==> config.mk <==
export PLATFORM = asap7
export DESIGN_NAME = host_cmd_decoder
export DESIGN_NICKNAME = d
export VERILOG_FILES = /design/src/rtl/host_cmd_pkg.sv /design/src/rtl/host_cmd_timer.sv /design/src/rtl/host_cmd_decoder.sv
export SDC_FILE = /design/constraint.sdc
export NUM_CORES = 1
export LEC_CHECK = 0
export BUFFER_PORTS_ARGS = -buffer_cell BUFx2_ASAP7_75t_R
export CORE_ASPECT_RATIO = 1.2
export CORE_UTILIZATION = 50
export CORNER = WC
export DETAILED_ROUTE_END_ITERATION = 8
export GPL_ROUTABILITY_DRIVEN = 0
export MAX_ROUTING_LAYER = M5
export PLACE_DENSITY = 0.74
export SLEW_MARGIN = 20
export SYNTH_ARGS = -nofsm -noshare
export SYNTH_HDL_FRONTEND = slang
export SYNTH_SLANG_ARGS = --single-unit
==> constraint.sdc <==
# times in ps, capacitances in fF
create_clock -name clk -period 675 [get_ports clk]
set_input_delay 67.5 -clock clk [delete_from_list [all_inputs] [get_ports clk]]
set_output_delay 67.5 -clock clk [all_outputs]
set_load 5 [all_outputs]
==> src/rtl/host_cmd_pkg.sv <==
// Shared constants and parser state encoding for the host command decoder.
package host_cmd_pkg;

  localparam logic [7:0] SYNC_BYTE = 8'hA5;

  localparam logic [3:0] OP_WRITE = 4'h1;
  localparam logic [3:0] OP_START = 4'h2;
  localparam logic [3:0] OP_STOP  = 4'h3;

  typedef enum logic [1:0] {
    IDLE,
    CMD,
    DATA,
    CHK
  } state_t;

endpackage

==> src/rtl/host_cmd_timer.sv <==
// Inter-byte timeout counter: counts cycles while run is high, cleared by clear,
// expired flags the terminal count in the same cycle it is reached.
module host_cmd_timer #(
  parameter int TIMEOUT_CYCLES = 4096
) (
  input  logic clk,
  input  logic rst_n,
  input  logic clear,
  input  logic run,
  output logic expired
);

  localparam int CW = ($clog2(TIMEOUT_CYCLES) < 1) ? 1 : $clog2(TIMEOUT_CYCLES);

  logic [CW-1:0] cnt_reg;

  assign expired = run && (cnt_reg == CW'(TIMEOUT_CYCLES - 1));

  always_ff @(posedge clk or negedge rst_n) begin
    if (!rst_n) begin
      cnt_reg <= '0;
    end else if (clear) begin
      cnt_reg <= '0;
    end else if (run) begin
      cnt_reg <= cnt_reg + CW'(1);
    end
  end

endmodule

==> src/rtl/host_cmd_decoder.sv <==
// Frames the ft245 byte stream into command packets and executes good ones.
// HOST_CMD_CHECKSUM_EN: 7-byte frames with trailing XOR checksum; undefined: 6-byte frames.
module host_cmd_decoder
  import host_cmd_pkg::*;
#(
  parameter int REG_ADDR_WIDTH = 3,
  parameter int REG_WIDTH      = 32,
  parameter int TIMEOUT_CYCLES = 4096
) (
  input  logic                      clk,
  input  logic                      rst_n,
  input  logic                      rdfifo_empty,
  output logic                      rden,
  input  logic [7:0]                rddata,
  output logic                      reg_wr_en,
  output logic [REG_ADDR_WIDTH-1:0] reg_addr,
  output logic [REG_WIDTH-1:0]      reg_wr_data,
  output logic                      start_o,
  output logic                      stop_o,
  output logic                      frame_err,
  output logic [7:0]                err_count,
  output logic                      busy
);

  state_t      state_reg;
  logic        byte_valid_reg;
  logic [7:0]  cmd_reg;
  logic [31:0] data_reg;
  logic [1:0]  beat_reg;
`ifdef HOST_CMD_CHECKSUM_EN
  logic [7:0]  xor_reg;
`endif

  logic        expired;
  logic        timer_clear;
  logic        last_byte;
  logic        chk_ok;
  logic        addr_ok;
  logic [31:0] frame_word;
  logic        do_write;
  logic        do_start;
  logic        do_stop;
  logic        do_reject;

  // Reading is held off during reset so no byte is pulled and then dropped.
  assign rden = rst_n && !rdfifo_empty;
  assign busy = (state_reg != IDLE);

  assign timer_clear = byte_valid_reg || (state_reg == IDLE);

  host_cmd_timer #(
    .TIMEOUT_CYCLES(TIMEOUT_CYCLES)
  ) u_timer (
    .clk    (clk),
    .rst_n  (rst_n),
    .clear  (timer_clear),
    .run    (!timer_clear),
    .expired(expired)
  );

  always_comb begin
    frame_word = data_reg;
`ifdef HOST_CMD_CHECKSUM_EN
    last_byte = byte_valid_reg && (state_reg == CHK);
    chk_ok    = (rddata == xor_reg);
`else
    // Without a checksum the 4th data byte completes the frame in flight.
    last_byte  = byte_valid_reg && (state_reg == DATA) && (beat_reg == 2'd3);
    chk_ok     = 1'b1;
    frame_word = {data_reg[23:0], rddata};
`endif
    addr_ok   = ((cmd_reg[3:0] >> REG_ADDR_WIDTH) == 4'd0);
    do_write  = last_byte && chk_ok && (cmd_reg[7:4] == OP_WRITE) && addr_ok;
    do_start  = last_byte && chk_ok && (cmd_reg[7:4] == OP_START);
    do_stop   = last_byte && chk_ok && (cmd_reg[7:4] == OP_STOP);
    do_reject = expired || (last_byte && !(do_write || do_start || do_stop));
  end

  always_ff @(posedge clk or negedge rst_n) begin
    if (!rst_n) begin
      state_reg      <= IDLE;
      byte_valid_reg <= 1'b0;
      cmd_reg        <= '0;
      data_reg       <= '0;
      beat_reg       <= '0;
`ifdef HOST_CMD_CHECKSUM_EN
      xor_reg        <= '0;
`endif
      reg_wr_en      <= 1'b0;
      reg_addr       <= '0;
      reg_wr_data    <= '0;
      start_o        <= 1'b0;
      stop_o         <= 1'b0;
      frame_err      <= 1'b0;
      err_count      <= '0;
    end else begin
      byte_valid_reg <= rden;
      reg_wr_en      <= do_write;
      start_o        <= do_start;
      stop_o         <= do_stop;
      frame_err      <= do_reject;
      if (do_write) begin
        reg_addr    <= REG_ADDR_WIDTH'(cmd_reg[3:0]);
        reg_wr_data <= REG_WIDTH'(frame_word);
      end
      if (do_reject && (err_count != 8'hFF)) begin
        err_count <= err_count + 8'd1;
      end

      if (expired) begin
        state_reg <= IDLE;
      end else if (byte_valid_reg) begin
        case (state_reg)
          IDLE: begin
            if (rddata == SYNC_BYTE) state_reg <= CMD;
          end
          CMD: begin
            cmd_reg   <= rddata;
`ifdef HOST_CMD_CHECKSUM_EN
            xor_reg   <= rddata;
`endif
            beat_reg  <= 2'd0;
            state_reg <= DATA;
          end
          DATA: begin
            data_reg <= {data_reg[23:0], rddata};
`ifdef HOST_CMD_CHECKSUM_EN
            xor_reg  <= xor_reg ^ rddata;
`endif
            beat_reg <= beat_reg + 2'd1;
            if (beat_reg == 2'd3) begin
`ifdef HOST_CMD_CHECKSUM_EN
              state_reg <= CHK;
`else
              state_reg <= IDLE;
`endif
            end
          end
          default: state_reg <= IDLE;
        endcase
      end
    end
  end

endmodule
==> results.toml <==
[route]
drtIter0Drc = 167
via_per_inst = 6.00
post_drt_wl_per_cell_um = 1.59
first_pass_iters = 2
routed_wl_mm = 1.04
route.antenna.remaining_nets = 0
drc_errors = 0
dr_total_vias = 3914

[setup_path]
rr_startpoint = "state_reg[0]$_DFFE_PN0P_"
criticalPathCategory = "reg -> reg"
required_ps = 746
crit_path_start_kind = "flop"
crit_start = "state_reg[0]$_DFFE_PN0P_"
critical_path.max_fanout = 63
crit_arrival_ps = 669
crit_path_end_kind = "flop"

[logic_synthesis]
syn_area_per_cell_um2 = 0.158
yosys.area.top_type = "DFFASRHQNx1"
synthDominantCellAreaShare_pct = 57.7
synth_area_um2 = 63.0
synthDistinctLibCells = 32
synth.area.top_cells = "DFFASRHQNx1, OA21x2, NAND2x1"
yosysSeqAreaShare_pct = 57.7
synth_cells = 398
synth_warnings = 1
ys_seq_elements = 96

[floorplanning]
die_area_um2 = 175
fp.dieH_um = 14.3
num_rows = 45
start_util_pct = 50.8
dieWidth_um = 12.2
io_pins = 60
coreArea_um2 = 124

[power]
power_density_nw_per_um2 = 4270
power_w = 0.000320
p_seq_share_pct = 50.9
p_sw_share_pct = 35.4
p_int_w = 0.000206
p_leak_nw = 783
power_frac_clock_pct = 24.3
p_switching_w = 0.000113
irDropWorstVdd_v = 0.00173
combPwrFrac_pct = 24.8

[global_routing]
grt_pass1_vias = 3737
grt_util_all_layers_pct = 9.81
grt_max_degree = 77
grt-ovfl-total = 0
grt_pass1_wl_mm = 1.74

[cells_and_area]
nNetsFinal = 568
final_area_um2 = 75.0
mostFrequentLayoutCells = "DFFASRHQNx1, TIEHIx1, BUFx2, INVx1, OA21x2"
area_growth_pct = 18.9
antennaDiodeCount = 0
largest_reg_flops = 32
n_fill_cell = 646
layout-drive-gt1-share_pct = 32.4

[sta]
rsz0062_at_grt = "false"
finalCritPeriodShare_pct = 88.7
worst_slack_ps = 76.6
final_hold_viol_count = 0
tns_ps = 0
skew_ps = 7.06
period_needed_ps = 598
relSlewSlack_pct = 25.6
fmax_ghz = 1.67
setup_viol = 0
worst_slew_pin_slew_ps = 238
drv_slew = 0
hold_slack_ps = 8.09

[clock_network]
clkTransAtPathRegs_ps = 45
clock-sinks = 96
htreeDepth = 3
cts_root_buf = "BUFx4"
clk_latency_ps = 96
clk_path_buf_depth = 2
cts_tree = "built"
tritoncts.num_buffers = 9
cts_setup_buffers = 0

[place]
pre_cts_slack_ps = 88.9
post-dp-hpwl_um = 731
dpl_cell_area_um2 = 72.5
port_buffers = 59

[outcome]
status = "completed"

[flow_run]
drv_cap = 0

[worst_hold_path]
holdCritStartpoint = "rddata[0]"
worst_hold_path_type = "in -> reg"
[final timing paths]
check,endpoint,slack [ps],cells past startpoint
worst max-delay path,reg_wr_data[4]$_DFFE_PN0P_,77,7
min in group asynchronous,reg_wr_data[0]$_DFFE_PN0P_,38,3
worst max register to register,reg_wr_data[4]$_DFFE_PN0P_,77,7
worst min register to register,data_reg[18]$_DFFE_PN0P_,85,1
max in group asynchronous,reg_wr_data[26]$_DFFE_PN0P_,541,3
worst min-delay path,data_reg[0]$_DFFE_PN0P_,8,2
[worst max-delay path, cell delays in order (launching register included)]
cell         delay (ps)
DFFASRHQNx1         114
INVx1                37
OR3x1                53
OR4x1                68
OR4x1               112
INVx6                81
AND2x2               59
AO21x2               24
[per-stage QoR]
stage / utilization [%] / cells
2_1_floorplan: - / 493
3_3_place_gp: 58.5 / 627
3_5_place_dp: 58.5 / 627
4_1_cts: 60.1 / 646
5_1_grt: 60.5 / 652
6_report: 60.5 / 652
[per-layer routing]
metal / routed length (um) / global-route usage [%]
M4: 76 / 2.06
M3: 536 / 15.0
M7: 0 / -
M6: 0 / -
M2: 394 / 17.4
M5: 27 / 2.44
[power by group through the flow]
stage,clock (W),sequential [W],combinational [W]
2_1_floorplan,0,0.000162,0.0000674
3_3_place_gp,0,0.000165,0.0000770
3_5_place_dp,0,0.000166,0.0000784
4_1_cts,0.0000787,0.000163,0.0000790
5_1_grt,0.0000832,0.000165,0.0000839
6_report,0.0000778,0.000163,0.0000793
[cell usage after synthesis, drive strengths merged]
library cell   n
AND5           1
XOR2           4
NAND2         40
OR5            2
OAI21          7
OR3            8
OA21          42
AOI21         17
TIEHI          1
BUF           18
INV           64
AND4           3
DFFASRHQN     96
AO32           1
XNOR2          4
AO21          19
OA211          4
AOI22          1
OR2            1
AND2          33
AOI221         1
OAI22          1
AND3          11
OR4            8
NOR2          11
[final cells by class]
class	count	area, um^2	area share [%]
clock inverters	4	0.423	0.564
inverters	64	2.87	3.83
tie cells	96	4.20	5.60
multi-input cells	219	21.8	29.1
flip-flops and latches	96	36.4	48.5
repair buffers	71	5.25	7.00
clock buffers	12	1.40	1.87
well taps	90	2.62	3.50
[what timing repair did]
item,CTS,global route
resized for setup,0,0
hold endpoints to repair,21,6
hold buffers,3,6
[cell families (layout without fill, tap and decap cells)]
group	count (synthesis)	after routing	synth area share, %
AND/OR/NAND/NOR	118	118	16.9
flip-flops	96	96	57.7
AO/OA/AOI/OAI	93	93	15.7
buffers and inverters	82	151	7.59
XOR/XNOR	8	8	2.04
other	1	96	0.0694
No activity file was read; power rests on OpenSTA's default activity.
